**src/rtl/store_commit_buffer_pkg.sv**
```systemverilog
// Shared types and constants for the store commit buffer.
//   sb_entry_s        : one buffered store {addr, data}
//   sb_state_e        : write-request FSM states
//   SB_DEPTH_DEFAULT  : default number of buffered stores
package store_commit_buffer_pkg;

  localparam int unsigned SB_DEPTH_DEFAULT = 4;
  localparam int unsigned SB_AW            = 32;
  localparam int unsigned SB_DW            = 32;

  typedef struct packed {
    logic [SB_AW-1:0] addr;
    logic [SB_DW-1:0] data;
  } sb_entry_s;

  typedef enum logic {
    SB_IDLE = 1'b0,
    SB_REQ  = 1'b1
  } sb_state_e;

endpackage

```
**src/rtl/store_commit_buffer_if.sv**
```systemverilog
// Bus bundle between the commit stage / data memory / load unit and the
// store commit buffer.
//   master : drives commit_*, mem_ack, ld_addr; observes status and memory request
//   slave  : the buffer itself
interface store_commit_buffer_if;
  import store_commit_buffer_pkg::*;

  logic             commit_valid;
  logic             commit_store;
  logic [SB_AW-1:0] commit_dst;
  logic [SB_DW-1:0] commit_value;
  logic             sb_full;
  logic             sb_empty;
  logic             sb_overflow;
  logic             mem_req;
  logic [SB_AW-1:0] mem_addr;
  logic [SB_DW-1:0] mem_wdata;
  logic             mem_ack;
  logic [SB_AW-1:0] ld_addr;
  logic             ld_hit;
  logic [SB_DW-1:0] ld_data;

  modport master (
    output commit_valid, commit_store, commit_dst, commit_value, mem_ack, ld_addr,
    input  sb_full, sb_empty, sb_overflow, mem_req, mem_addr, mem_wdata, ld_hit, ld_data
  );

  modport slave (
    input  commit_valid, commit_store, commit_dst, commit_value, mem_ack, ld_addr,
    output sb_full, sb_empty, sb_overflow, mem_req, mem_addr, mem_wdata, ld_hit, ld_data
  );

endinterface

```
**src/rtl/sb_fifo.sv**
```systemverilog
// Circular storage for committed stores with head/tail/count bookkeeping.
//   clk_i, reset_i : clock, async active-high reset (clears pointers/count)
//   push_i         : store wants to enter the buffer
//   push_entry_i   : store payload
//   pop_i          : head entry retired (caller guarantees count > 0)
//   accept_o       : push taken this cycle (room, or full with a pop)
//   head_entry_o   : oldest entry
//   head_o         : head pointer
//   count_o        : number of valid entries
//   entries_o      : raw storage, for forwarding lookup
module sb_fifo
  import store_commit_buffer_pkg::*;
#(
  parameter  int unsigned DEPTH = SB_DEPTH_DEFAULT,
  localparam int unsigned PW    = $clog2(DEPTH),
  localparam int unsigned CW    = PW + 1
) (
  input  logic                   clk_i,
  input  logic                   reset_i,
  input  logic                   push_i,
  input  sb_entry_s              push_entry_i,
  input  logic                   pop_i,
  output logic                   accept_o,
  output sb_entry_s              head_entry_o,
  output logic [PW-1:0]          head_o,
  output logic [CW-1:0]          count_o,
  output sb_entry_s [DEPTH-1:0]  entries_o
);

  sb_entry_s [DEPTH-1:0] mem_q;
  logic [PW-1:0]         head_q;
  logic [PW-1:0]         tail_q;
  logic [CW-1:0]         count_q;
  logic [CW-1:0]         count_d;

  // A full buffer still takes a push when the head retires on the same edge.
  assign accept_o = push_i && ((count_q < CW'(DEPTH)) || pop_i);
  assign count_d  = count_q + CW'(accept_o) - CW'(pop_i);

  // Pointers wrap naturally because DEPTH is a power of two.
  always_ff @(posedge clk_i or posedge reset_i) begin
    if (reset_i) begin
      head_q  <= '0;
      tail_q  <= '0;
      count_q <= '0;
    end else begin
      if (accept_o) tail_q <= tail_q + PW'(1);
      if (pop_i)    head_q <= head_q + PW'(1);
      count_q <= count_d;
    end
  end

  // Payload storage; validity is tracked by head/count only.
  always_ff @(posedge clk_i) begin
    if (accept_o) mem_q[tail_q] <= push_entry_i;
  end

  assign head_entry_o = mem_q[head_q];
  assign head_o       = head_q;
  assign count_o      = count_q;
  assign entries_o    = mem_q;

endmodule

```
**src/rtl/store_commit_buffer.sv**
```systemverilog
// Store commit buffer: holds committed stores and drains them to data memory
// one at a time, with optional store-to-load forwarding.
//   clk_i   : clock
//   reset_i : async active-high reset; abandons any in-flight write
//   bus     : slave side of store_commit_buffer_if
//             commit_*  -> push a committed store
//             mem_*     -> registered write request to memory, head entry
//             ld_*      -> forwarding lookup (youngest matching entry)
//             sb_full / sb_empty / sb_overflow (sticky) status
// Build option: define SB_FWD_EN to include forwarding; otherwise ld_hit and
// ld_data are tied to 0 and ld_addr is ignored.
module store_commit_buffer
  import store_commit_buffer_pkg::*;
#(
  parameter int unsigned DEPTH = SB_DEPTH_DEFAULT
) (
  input  logic                  clk_i,
  input  logic                  reset_i,
  store_commit_buffer_if.slave  bus
);

  localparam int unsigned PW = $clog2(DEPTH);
  localparam int unsigned CW = PW + 1;

  sb_state_e             state_q;
  logic                  mem_req_q;
  logic                  overflow_q;

  logic                  push;
  logic                  pop;
  logic                  accept;
  logic                  last_pop;
  sb_entry_s             push_entry;
  sb_entry_s             head_entry;
  logic [PW-1:0]         head;
  logic [CW-1:0]         count;
  sb_entry_s [DEPTH-1:0] entries;

  assign push       = bus.commit_valid && bus.commit_store;
  // Acks are only meaningful while a request is outstanding.
  assign pop        = bus.mem_ack && (state_q == SB_REQ);
  assign push_entry = '{addr: bus.commit_dst, data: bus.commit_value};
  // Buffer goes empty on this edge: the acked entry was the only one and no
  // replacement arrives.
  assign last_pop   = pop && (count == CW'(1)) && !accept;

  sb_fifo #(.DEPTH(DEPTH)) u_fifo (
    .clk_i        (clk_i),
    .reset_i      (reset_i),
    .push_i       (push),
    .push_entry_i (push_entry),
    .pop_i        (pop),
    .accept_o     (accept),
    .head_entry_o (head_entry),
    .head_o       (head),
    .count_o      (count),
    .entries_o    (entries)
  );

  // Write-request FSM; mem_req is registered alongside the state.
  always_ff @(posedge clk_i or posedge reset_i) begin
    if (reset_i) begin
      state_q    <= SB_IDLE;
      mem_req_q  <= 1'b0;
      overflow_q <= 1'b0;
    end else begin
      if (push && !accept) overflow_q <= 1'b1;
      case (state_q)
        SB_IDLE: begin
          if (count != '0) begin
            state_q   <= SB_REQ;
            mem_req_q <= 1'b1;
          end
        end
        SB_REQ: begin
          if (last_pop) begin
            state_q   <= SB_IDLE;
            mem_req_q <= 1'b0;
          end
        end
        default: begin
          state_q   <= SB_IDLE;
          mem_req_q <= 1'b0;
        end
      endcase
    end
  end

  // Address/data are the head entry, which only moves on an accepted ack,
  // so they stay stable for the whole request. Gated to 0 when idle.
  assign bus.mem_req     = mem_req_q;
  assign bus.mem_addr    = mem_req_q ? head_entry.addr : '0;
  assign bus.mem_wdata   = mem_req_q ? head_entry.data : '0;
  assign bus.sb_full     = (count == CW'(DEPTH));
  assign bus.sb_empty    = (count == '0);
  assign bus.sb_overflow = overflow_q;

`ifdef SB_FWD_EN
  logic             fwd_hit;
  logic [SB_DW-1:0] fwd_data;

  // Walk oldest to youngest so the youngest match is the last one written.
  always_comb begin
    fwd_hit  = 1'b0;
    fwd_data = '0;
    for (int unsigned i = 0; i < DEPTH; i++) begin
      if ((CW'(i) < count) && (entries[head + PW'(i)].addr == bus.ld_addr)) begin
        fwd_hit  = 1'b1;
        fwd_data = entries[head + PW'(i)].data;
      end
    end
  end

  assign bus.ld_hit  = fwd_hit;
  assign bus.ld_data = fwd_data;
`else
  logic unused_fwd;
  assign unused_fwd  = ^{bus.ld_addr, entries, head};
  assign bus.ld_hit  = 1'b0;
  assign bus.ld_data = '0;
`endif

endmodule

```
**src/flat_wrapper.sv**
```systemverilog
// flat-port wrapper written by rule: the top's interface ports become plain ports
module store_commit_buffer_flat import store_commit_buffer_pkg::*;
#(
  parameter int unsigned DEPTH = SB_DEPTH_DEFAULT
)
  (clk_i, reset_i, bus_commit_valid, bus_commit_store, bus_commit_dst, bus_commit_value, bus_mem_ack, bus_ld_addr, bus_sb_full, bus_sb_empty, bus_sb_overflow, bus_mem_req, bus_mem_addr, bus_mem_wdata, bus_ld_hit, bus_ld_data);
  store_commit_buffer_if bus_i ();
  input  logic clk_i;
  input  logic reset_i;
  input wire logic [$bits(bus_i.commit_valid)-1:0] bus_commit_valid;
  input wire logic [$bits(bus_i.commit_store)-1:0] bus_commit_store;
  input wire logic [$bits(bus_i.commit_dst)-1:0] bus_commit_dst;
  input wire logic [$bits(bus_i.commit_value)-1:0] bus_commit_value;
  input wire logic [$bits(bus_i.mem_ack)-1:0] bus_mem_ack;
  input wire logic [$bits(bus_i.ld_addr)-1:0] bus_ld_addr;
  output wire logic [$bits(bus_i.sb_full)-1:0] bus_sb_full;
  output wire logic [$bits(bus_i.sb_empty)-1:0] bus_sb_empty;
  output wire logic [$bits(bus_i.sb_overflow)-1:0] bus_sb_overflow;
  output wire logic [$bits(bus_i.mem_req)-1:0] bus_mem_req;
  output wire logic [$bits(bus_i.mem_addr)-1:0] bus_mem_addr;
  output wire logic [$bits(bus_i.mem_wdata)-1:0] bus_mem_wdata;
  output wire logic [$bits(bus_i.ld_hit)-1:0] bus_ld_hit;
  output wire logic [$bits(bus_i.ld_data)-1:0] bus_ld_data;
  assign bus_i.commit_valid = bus_commit_valid;
  assign bus_i.commit_store = bus_commit_store;
  assign bus_i.commit_dst = bus_commit_dst;
  assign bus_i.commit_value = bus_commit_value;
  assign bus_i.mem_ack = bus_mem_ack;
  assign bus_i.ld_addr = bus_ld_addr;
  assign bus_sb_full = bus_i.sb_full;
  assign bus_sb_empty = bus_i.sb_empty;
  assign bus_sb_overflow = bus_i.sb_overflow;
  assign bus_mem_req = bus_i.mem_req;
  assign bus_mem_addr = bus_i.mem_addr;
  assign bus_mem_wdata = bus_i.mem_wdata;
  assign bus_ld_hit = bus_i.ld_hit;
  assign bus_ld_data = bus_i.ld_data;
  store_commit_buffer #(.DEPTH(DEPTH)) u_core (.clk_i(clk_i), .reset_i(reset_i), .bus(bus_i));
endmodule
```
**config.mk**
```make
export PLATFORM = ihp-sg13g2
export DESIGN_NAME = store_commit_buffer_flat
export DESIGN_NICKNAME = d
export VERILOG_FILES = /design/src/rtl/store_commit_buffer_pkg.sv /design/src/rtl/store_commit_buffer_if.sv /design/src/rtl/sb_fifo.sv /design/src/rtl/store_commit_buffer.sv /design/src/flat_wrapper.sv
export SDC_FILE = /design/constraint.sdc
export NUM_CORES = 1
export LEC_CHECK = 0
export BUFFER_PORTS_ARGS = -buffer_cell sg13g2_buf_2
export CAP_MARGIN = 30
export CORE_UTILIZATION = 55
export CTS_BUF_LIST = sg13g2_buf_16
export DETAILED_ROUTE_END_ITERATION = 6
export MAX_ROUTING_LAYER = Metal4
export PLACE_DENSITY = 0.8
export SYNTH_ARGS = -nofsm -noshare
export SYNTH_HDL_FRONTEND = slang
export SYNTH_SLANG_ARGS = --single-unit
```
**constraint.sdc**
```tcl
create_clock -name clk_i -period 1.69 [get_ports clk_i]
set_clock_uncertainty 0.1 [all_clocks]
set_input_delay 0.507 -clock clk_i [delete_from_list [all_inputs] [get_ports clk_i]]
set_output_delay 0.507 -clock clk_i [all_outputs]
set_load 0.005 [all_outputs]
```
-- Word-level counts from Yosys, hierarchy flattened
Cells that the tools add are included.
- $lt $le $gt $ge: 4
- mux-type cells: 13
- bitwise logic cells: 1
- reductions and logical operators: 12
- add/sub/neg operators: 4
- equality and inequality tests: 4
- operator list (cell ; count):
    256-bit bitwise mux ; 1
    64-bit binary-select mux with 2-bit select ; 1
    64-bit demux with 2-bit select ; 1
    64-bit two-way mux ; 2
    32-bit two-way mux ; 2
    1-bit logical AND ; 7
    2-bit by 3-bit less-than comparator with 1-bit output (second input constant) ; 2
    2-bit by 1-bit adder with 2-bit output (second input constant) ; 2
    1-bit two-way mux ; 4
    1-bit case mux with 2 select lines ; 2
    3-bit by 1-bit adder with 3-bit output ; 1
    3-bit by 1-bit equality test with 1-bit output (second input constant) ; 1
    3-bit equality test (second input constant) ; 1
    3-bit logical NOT ; 1
    3-bit less-than comparator (second input constant) ; 1
    3-bit nonzero test ; 1
    3-bit by 1-bit subtractor with 3-bit output ; 1
    2-bit by 1-bit >= comparator with 1-bit output (second input constant) ; 1
    2-bit by 1-bit inequality test with 1-bit output (second input constant) ; 1
    2-bit inequality test (second input constant) ; 1
    2-bit AND reduction ; 1
    1-bit logical NOT ; 1
    1-bit logical OR ; 1
    1-bit NOT ; 1
- output and inout bits: 101
- bits of input ports: 101
- logic and storage cells: 52
- register bits after elaboration: 266

-- Depth between registers and ports, before layout
Gate-level depths: netlist (run 1).
- word-level depth: 7
- depth in mapped cells: 6
- mapped depth without buffers: 4

-- Cells and area by module
A second synthesis (run 1) with hierarchy kept.
- cell total of the unflattened synthesis: 785
- area total of the unflattened synthesis: 22723.5 um2
- by module, submodules not included (module ; cells an instance ; area each (um2) ; instances):
    sb_fifo ; 660 ; 21448.0 ; 1
    store_commit_buffer ; 125 ; 1275.5 ; 1

-- Worst setup path before layout (run 1)
OpenSTA, ideal clock, no wires.
- path kind: flip-flop to output port
- start: register u_core.u_fifo.head_q[0], in the netlist u_core.u_fifo.head_o[0]
- end: output port bus_mem_wdata[3]
- stages on the path, launching flop included: 6
- required time: 1.083 ns
- arrival time: 0.887 ns
- slack: 0.196 ns
- buffers on the path: 3
- cells stage by stage: dfrbpq_1 -> buf_1 -> buf_4 -> buf_4 -> mux4_1 -> and2_1
- word-level cells in the longest chain between the ends: 3
- RTL lines (item ; line ; text):
    start: declaration ; sb_fifo.sv:31 ; logic [PW-1:0] head_q;
    start signal: assignment ; sb_fifo.sv:48 ; if (pop_i) head_q <= head_q + PW'(1);
    64-bit binary-select mux with 2-bit select ; sb_fifo.sv:58 ; assign head_entry_o = mem_q[head_q];
    64-bit two-way mux (not written as such) ; sb_fifo.sv:58 ;
    32-bit two-way mux ; store_commit_buffer.sv:93 ; assign bus.mem_wdata = mem_req_q ? head_entry.data : '0;
    end: declaration ; flat_wrapper.sv:21 ; output wire logic [$bits(bus_i.mem_wdata)-1:0] bus_mem_wdata;
No other way between the ends. The select of a mux whose other input is x is not followed.

-- Worst setup path in the final report (run 1)
- start: register u_core.u_fifo.head_q[0], in the netlist u_core.u_fifo.head_o[0]
- end: output port bus_mem_wdata[31]
The elaborated chain is that of the path after synthesis.

==> results of run 1 <==
## routing by layer
| layer | up-vias | part of all wire | track usage |
|---|---|---|---|
| Metal5 | - | 0 | - |
| Metal2 | 2983 | 0.57 | 0.218 |
| Metal3 | 44 | 0.43 | 0.135 |
| Metal1 | 3765 | - | - |
| Metal4 | 0 | 0.0054 | 0 |
## where the power goes
group	internal, mW	total [mW]	switching (mW)
sequential	12.7	13.8	1.09
combinational	4.95	7.34	2.39
clock	4.30	6.22	1.92
## worst reg2reg max path, delay by kind of cell (launching register included)
kind	cells	stage delay, ns
buf+inv	2	0.27
flops	1	0.23
simple gates	2	0.27
compound gates	1	0.12
mux	1	0.19
## placed cells by master (no fill, tap or decap), drive strengths merged, types with 2 or more instances in the layout
cell,instances
buf,286
dfrbpq,266
mux2,257
tiehi,256
and2,65
mux4,64
tielo,33
nor2,4
xnor2,4
nand2,4
inv,3
nand2b,3
a21oi,3
nand4,2
nor3,2
nand3,2
xor2,2
nand3b,2
## worst paths after layout
check / startpoint / endpoint / slack (ns) / cells past startpoint
worst max-delay path: u_core.u_fifo.head_o[0]$_DFFE_PP0P_ / bus_mem_wdata[31] / -0.04 / 5
worst min-delay path: u_core.bus.sb_overflow$_DFFE_PP0P_ / u_core.bus.sb_overflow$_DFFE_PP0P_ / 0.18 / 1
worst max register to register: u_core.state_q$_DFF_PP0_ / u_core.u_fifo.entries_o[198]$_DFFE_PP_ / 0.40 / 6
worst min register to register: u_core.bus.sb_overflow$_DFFE_PP0P_ / u_core.bus.sb_overflow$_DFFE_PP0P_ / 0.18 / 1
max in group asynchronous: reset_i / u_core.u_fifo.tail_q[1]$_DFFE_PP0P_ / 0.83 / 3
min in group asynchronous: reset_i / u_core.bus.sb_overflow$_DFFE_PP0P_ / 0.39 / 2
## per-stage QoR
step	setup TNS, ns	cell area [sq um]	cells	hold WS, ns	utilization
6_report	-0.355	28300	1264	0.181	0.700
5_1_grt	-4.94	28300	1264	0.199	0.700
4_1_cts	-2.37	28100	1263	0.184	0.697
3_5_place_dp	0	25600	1211	0.176	0.633
3_3_place_gp	0	25600	1211	0.172	0.633
2_1_floorplan	0	24500	1065	0.171	-
## sequential cells by signal, summed over array words and instances, names as in the netlist
| register | flops |
|---|---|
| u_core.bus.mem_req | 1 |
| u_core.bus.sb_overflow | 1 |
| u_core.state_q | 1 |
| u_core.u_fifo.count_o | 3 |
| u_core.u_fifo.entries_o | 256 |
| u_core.u_fifo.head_o | 2 |
| u_core.u_fifo.tail_q | 2 |
## cells by family (layout without fill, tap and decap cells)
group / after synthesis / after routing / synth area share
buffers and inverters: 90 / 289 / 0.0598
AO/OA/AOI/OAI: 5 / 5 / 0.00234
XOR/XNOR: 6 / 6 / 0.00388
flip-flops: 266 / 266 / 0.581
other: 2 / 289 / 0.000647
AND/OR/NAND/NOR: 88 / 88 / 0.0361
multiplexers: 321 / 321 / 0.316
## cell type report
cell class / count / share of cell area
clock buffer: 50 / 0.0802
inverter: 3 / 0.000578
multi-input combinational: 420 / 0.285
sequential: 266 / 0.461
tie: 289 / 0.0742
timing repair buffer: 236 / 0.0990
## what timing repair did
action | CTS | global route
endpoints found under the setup margin | 63 | 64
pin swaps | 2 | 2
setup buffers | 2 | 1
endpoints found under the hold margin | 0 | 0
resized for setup | 36 | 13
==> impl_metrics.toml, run 1 <==
[outcome]
status = "complete, but fails checks"
failed_checks = "negative setup slack"

[routing]
via_per_inst = 5.37
ant_nets = 0
via_count = 6792
route.metal3.wl_mm = 15.6
drtPass1Iterations = 4
dr_wl_metal4_microns = 198
drt_iter0_drc = 241
drt-metal2-wl_mm = 20.9
routed_wl_mm = 36.8
drc = 0
wl_per_cell_microns = 29.1

[global_routing]
grt_antenna_before_repair = 0
grt_pass1_wl_mm = 56.8
grt_overflow = 0
grt_max_degree = 9
grt_pass1_vias = 7784
grt_use_total = 0.119

[floorplanning]
core_area_sq_mm = 0.0404
die_y_microns = 237
floorplan.initialDensity = 0.556
die-area_sq_mm = 0.0562
io_pins = 202
placementRows = 53
die_x_microns = 237
nWellTaps = 0

[min_path]
min_path_type = "flip-flop to flip-flop"

[synth]
ys_seq_area_frac = 0.581
syn-cell-area_sq_mm = 0.0224
synth_most_common_cell = "dfrbpq_1"
synth_top_area_share = 0.581
synth_cell_type_count = 30
synth_top_cell_by_area = "dfrbpq_1"
synthTopCellsByCount = "266 x dfrbpq_1, 257 x mux2_1, 65 x and2_1"
avgSynthCellArea_sq_um = 28.8
synthTopCellsByArea = "dfrbpq_1 58%, mux2_1 21%, mux4_1 11%, and2_1 2.6%, buf_16 2.4%"
yosysWarnings = 1
synth_cells = 778
ys_ff_latch = 266
synth_top_flop_cell = "dfrbpq_1"

[clock_tree]
cts_tree = "done"
ctsHtreeMaxLevel = 3
clk_path_buf_depth = 3
clk_latency_ns = 0.25
cts_sinks = 266
cts_buffers = 43
hold_buffers = 0
cts_root_buf = "buf_16"
path_clk_slew_ns = 0.02

[finish]
register_area_sq_mm = 0.0130
antenna_cells = 0
multi_input_area_sq_mm = 0.00806
nNetsFinal = 1360
drive_gt1_frac = 0.206
area_growth_pct = 26.0
nFillCells = 1609

[sta]
rsz0062_at_grt = "true"
period_share = 1.02
hold_viol_final = 0
worstMarginPinSlew_ns = 0.274
slew-limit-headroom = 0.891
slew_viol_final = 0
drv_fanout = 0
setup_viol = 27
clock.fmax_ghz = 0.579
timing.final.ws_setup_ns = -0.0372
min_period_ns = 1.73

[critical_path]
start_kind = "flip-flop"
path_cells = "buf_16 > buf_4 > mux4_1 > and2_1 > buf_2"
slowest_delay_ns = 0.23
required_ns = 1.08
path_max_fanout = 8
endpoint_kind = "output pin"
slowest_stage = "dfrbpq_2"
crit_family = "buffers and inverters"
arrival_ns = 1.12
worst-path-buf-inv = 3
crit_type = "flip-flop to output pin"

[pwr]
leakagePower_nw = 1020
p_total_mw = 27.4
power_density_mw_per_mm2 = 968
ir_worst_vdd_uv = 16800

[placement]
hpwl_mm = 28.0
io_buffers = 136
place_ws_ns = 0.0130
globalplace.congestion = 0.638

[flow_run]
maxCapViolations = 0
Note: power is estimated with default switching activity, not from simulation.
==> inputs of run 2 (changes only) <==
- CTS_BUF_LIST: sg13g2_buf_16 -> sg13g2_buf_4 sg13g2_buf_8 sg13g2_buf_16
- PLACE_DENSITY: 0.8 -> 0.77
==> run 2 against run 1 <==
  * The run still ends with negative setup slack unresolved
  * Critical path type unchanged
  * Core utilization is 0.45 points lower
  * Sequential power hardly changed
  * Largest power group unchanged
  * Non-clock buffer count increased by 1
  * First-iteration DRC count is 24% higher
  * Via count increased by 2.1%
  * Clock-buffer cell count did not move
==> impl_metrics.toml, run 2 (synthesis results as in run 1) <==
[placement]
place_inst = 1210
hpwl_mm = 27.6
globalplace.congestion = 0.638
placed_cell_area_sq_mm = 0.0256
io_buffers = 136
place_ws_ns = -0.0525

[critical_path]
endpoint_kind = "output pin"
arrival_ns = 1.17
setup.worst_path.start = "u_core.u_fifo.head_o[0]$_DFFE_PP0P_"
r2r_start = "u_core.state_q$_DFF_PP0_"
r2r_end = "u_core.u_fifo.entries_o[221]$_DFFE_PP_"
path_max_fanout = 8
crit_end = "bus_mem_wdata[3]"
r2r_cells = 6
start_kind = "flip-flop"
crit_type = "flip-flop to output pin"
rrSetupSlack_ns = 0.35
required_ns = 1.08

[global_routing]
grt_pass1_wl_mm = 55.9
grt_max_degree = 9
metal3_usage = 0.137
grt-busiest-layer = "Metal2"
grt_pass1_vias = 7968
grt_overflow = 0
metal2_usage = 0.211
grt_antenna_before_repair = 0
grt_use_total = 0.118
use_metal4 = 0

[routing]
wl_per_cell_microns = 28.9
ant_nets = 0
via_count = 6935
via_per_inst = 5.48
drt_iter0_drc = 298
drc = 0
drtPass1Iterations = 4
routed_wl_mm = 36.6

[outcome]
status = "complete, but fails checks"
failed_checks = "negative setup slack"

[finish]
drive_gt1_frac = 0.209
nFillCells = 1686
nNetsFinal = 1361
final_common_cell = "dfrbpq_1"
layout_common_cells = "263 x dfrbpq_1, 257 x mux2_1, 256 x tiehi"
stdcell_area_sq_mm = 0.0281
fin_cells = 1265
antenna_cells = 0
largest_reg_flops = 256
utilization = 0.695
area_growth_pct = 25.2

[pwr]
leakagePower_nw = 1010
ir_worst_vdd_uv = 12800
p_total_mw = 27.0
power_density_mw_per_mm2 = 961

[clock_tree]
cts_buffers = 43
clk_latency_ns = 0.30
cts_tree = "done"
cts_root_buf = "buf_8"
path_clk_slew_ns = 0.03
ctsHtreeMaxLevel = 3
clk_path_buf_depth = 3
cts_sinks = 266

[floorplanning]
core_area_sq_mm = 0.0404
floorplan.initialDensity = 0.556
nWellTaps = 0
die_y_microns = 237
io_pins = 202
die-area_sq_mm = 0.0562
placementRows = 53
die_x_microns = 237

[sta]
min_period_ns = 1.78
clock.fmax_ghz = 0.563
drv_fanout = 0
period_share = 1.05
timing.final.ws_setup_ns = -0.0851
tns_ns = -3.30
setup_viol = 64
rsz0062_at_grt = "true"
slew_viol_final = 0
worstMarginPinSlew_ns = 0.254
hold_viol_final = 0
slew-limit-headroom = 0.899
whs_ns = 0.182

[flow_run]
maxCapViolations = 0

[min_path]
worstHoldStart = "u_core.bus.sb_overflow$_DFFE_PP0P_"
min_path_type = "flip-flop to flip-flop"
## run 2: cell types whose count changed in the layout (fill, tap and decap cells not counted), sizes merged
cell,delta
buf,+1
## run 2: worst min-delay path by stage
stage / endpoint / cells past startpoint / slack (ns)
floorplan: u_core.bus.sb_overflow$_DFFE_PP0P_ / 1 / 0.17
global placement: u_core.bus.sb_overflow$_DFFE_PP0P_ / 1 / 0.17
finish: u_core.bus.sb_overflow$_DFFE_PP0P_ / 1 / 0.18
detailed placement: u_core.bus.sb_overflow$_DFFE_PP0P_ / 1 / 0.18
CTS: u_core.bus.sb_overflow$_DFFE_PP0P_ / 1 / 0.18
global route: u_core.bus.sb_overflow$_DFFE_PP0P_ / 1 / 0.21
## run 2: final cells by class
| class | count | area (sq um) | area share |
|---|---|---|---|
| repair buffers | 237 | 2810 | 0.0999 |
| inverters | 3 | 16.3 | 0.000581 |
| tie cells | 289 | 2100 | 0.0747 |
| multi-input cells | 420 | 8060 | 0.287 |
| clock buffers | 50 | 2070 | 0.0738 |
| flip-flops and latches | 266 | 13000 | 0.464 |
## run 2: metal layers
metal,part of all wire,wire length (microns)
Metal5,0,0
Metal4,0.013,480
Metal3,0.44,16100
Metal2,0.55,20000
## run 2: worst max-delay path, stage by stage (launching register included)
cell and delay, ns:
dfrbpq_2 0.24, buf_16 0.12, buf_8 0.08, buf_16 0.06, mux4_1 0.21, and2_1 0.08
buf_2 0.08
## run 2: what timing repair did
| item | in CTS | in global routing |
|---|---|---|
| gates resized for setup | 21 | 16 |
| hold buffers | 0 | 0 |
| setup buffers | 4 | 2 |
| pin swaps | 3 | 5 |
| setup endpoints to repair | 64 | 64 |
## run 2: report_power, final
| part | switching [mW] | total (mW) | internal, mW |
|---|---|---|---|
| clock network | 1.87 | 5.77 | 3.90 |
| logic | 2.37 | 7.40 | 5.03 |
| registers | 1.09 | 13.8 | 12.7 |
==> inputs of run 3 (changes only) <==
- CORE_UTILIZATION: 55 -> 51
- PLACE_DENSITY: 0.77 -> 0.75
- clock period: 1.69 -> 1.6 ns (I/O delays scaled with it)
==> run 3 against run 2 <==
  * The flow still finishes with violations (negative setup slack)
  * Clock power rose by 5.4%
  * Routed wire length fell by 2.3%
  * Critical path depth fell by 1
==> impl_metrics.toml, run 3 (synthesis results as in run 1) <==
[finish]
layout_common_cells = "264 x dfrbpq_1, 257 x mux2_1, 256 x tiehi"
utilization = 0.643
nFillCells = 1939
largest_reg_flops = 256
multi_input_area_sq_mm = 0.00805
register_area_sq_mm = 0.0130
antenna_cells = 0
nNetsFinal = 1358
fin_cells = 1262
drive_gt1_frac = 0.204
area_growth_pct = 24.7
final_common_cell = "dfrbpq_1"

[floorplanning]
die_x_microns = 245
die_y_microns = 245
floorplan.initialDensity = 0.516
nWellTaps = 0
io_pins = 202
die-area_sq_mm = 0.0599
core_area_sq_mm = 0.0435
placementRows = 55

[placement]
io_buffers = 136
globalplace.congestion = 0.622
place_ws_ns = -0.0653
hpwl_mm = 27.3
place_inst = 1211

[clock_tree]
cts_sinks = 266
cts_buffers = 43
hold_buffers = 0
cts_root_buf = "buf_8"
clk_latency_ns = 0.30
ctsHtreeMaxLevel = 3
clk_path_buf_depth = 3
path_clk_slew_ns = 0.03
cts_tree = "done"

[sta]
hold_viol_final = 0
slew-limit-headroom = 0.907
slew_viol_final = 0
period_share = 1.10
worstMarginPinSlew_ns = 0.233
min_period_ns = 1.76
clock.fmax_ghz = 0.569
setup_viol = 62
rsz0062_at_grt = "true"
timing.final.ws_setup_ns = -0.157
drv_fanout = 0

[pwr]
ir_worst_vdd_uv = 11500
power_density_mw_per_mm2 = 1010
leakagePower_nw = 1210

[routing]
drt_iter0_drc = 215
ant_nets = 0
route.metal3.wl_mm = 15.8
via_per_inst = 5.35
drc = 0
routed_wl_mm = 35.7
wl_per_cell_microns = 28.3
drtPass1Iterations = 4
via_count = 6749
drt-metal2-wl_mm = 19.7
dr_wl_metal4_microns = 167

[outcome]
status = "complete, but fails checks"
failed_checks = "negative setup slack"

[global_routing]
grt_max_degree = 9
grt_use_total = 0.108
grt_pass1_wl_mm = 54.7
grt_pass1_vias = 7879
grt_overflow = 0
grt_antenna_before_repair = 0

[critical_path]
endpoint_kind = "output pin"
start_kind = "flip-flop"
crit_type = "flip-flop to output pin"
arrival_ns = 1.18
path_max_fanout = 8
required_ns = 1.02

[min_path]
min_path_type = "flip-flop to flip-flop"

[flow_run]
maxCapViolations = 0
-- run 3: cell count changes in the layout (fill, tap and decap cells not counted), sizes merged --
cell  change
buf       -3
-- run 3: report_power, final --
group / internal (mW) / switching, mW
Sequential: 13.4 / 1.11
Combinational: 5.08 / 2.46
Clock: 4.12 / 1.96
-- run 3: final timing paths --
path	slack (ns)	to	from	cells after the start
worst max-delay path	-0.16	bus_mem_addr[20]	u_core.u_fifo.head_o[0]$_DFFE_PP0P_	5
worst min-delay path	0.18	u_core.bus.sb_overflow$_DFFE_PP0P_	u_core.bus.sb_overflow$_DFFE_PP0P_	1
worst max register to register	0.31	u_core.u_fifo.entries_o[177]$_DFFE_PP_	u_core.state_q$_DFF_PP0_	6
worst min register to register	0.18	u_core.bus.sb_overflow$_DFFE_PP0P_	u_core.bus.sb_overflow$_DFFE_PP0P_	1
max in group asynchronous	0.77	u_core.bus.sb_overflow$_DFFE_PP0P_	reset_i	3
min in group asynchronous	0.34	u_core.u_fifo.tail_q[1]$_DFFE_PP0P_	reset_i	2
-- run 3: final cells by class --
class,instances,area share
sequential,266,0.466
multi-input combinational,420,0.288
timing repair buffer,234,0.0969
tie,289,0.0749
clock buffer,50,0.0740
inverter,3,0.000584
-- run 3: layer usage --
layer	track usage	up-vias	part of all wire
Metal2	0.191	2962	0.55
Metal4	0	0	0.0047
Metal1	-	3754	-
Metal3	0.128	33	0.44
Metal5	-	-	0
-- run 3: repair_timing --
| item | CTS | global route |
|---|---|---|
| pin swaps | 0 | 2 |
| setup buffers | 1 | 0 |
| endpoints found under the setup margin | 64 | 64 |
| gates cloned | 0 | 0 |
| gates resized for setup | 18 | 0 |
-- run 3: per-stage QoR --
stage | hold WS, ns | power (mW) | cell area (sq um) | setup TNS, ns
floorplan | 0.171 | 19.7 | 24500 | 0
global placement | 0.173 | 21.9 | 25700 | -3.24
global route | 0.202 | 29.4 | 28000 | -11.36
CTS | 0.185 | 28.4 | 28000 | -8.67
detailed placement | 0.175 | 22.0 | 25700 | -3.54
finish | 0.180 | 28.2 | 28000 | -5.80
-- run 3: critical path: stages (launching register included) --
cell,delay (ns)
dfrbpq_2,0.20
buf_8,0.11
buf_2,0.15
mux4_1,0.26
and2_1,0.08
buf_2,0.07
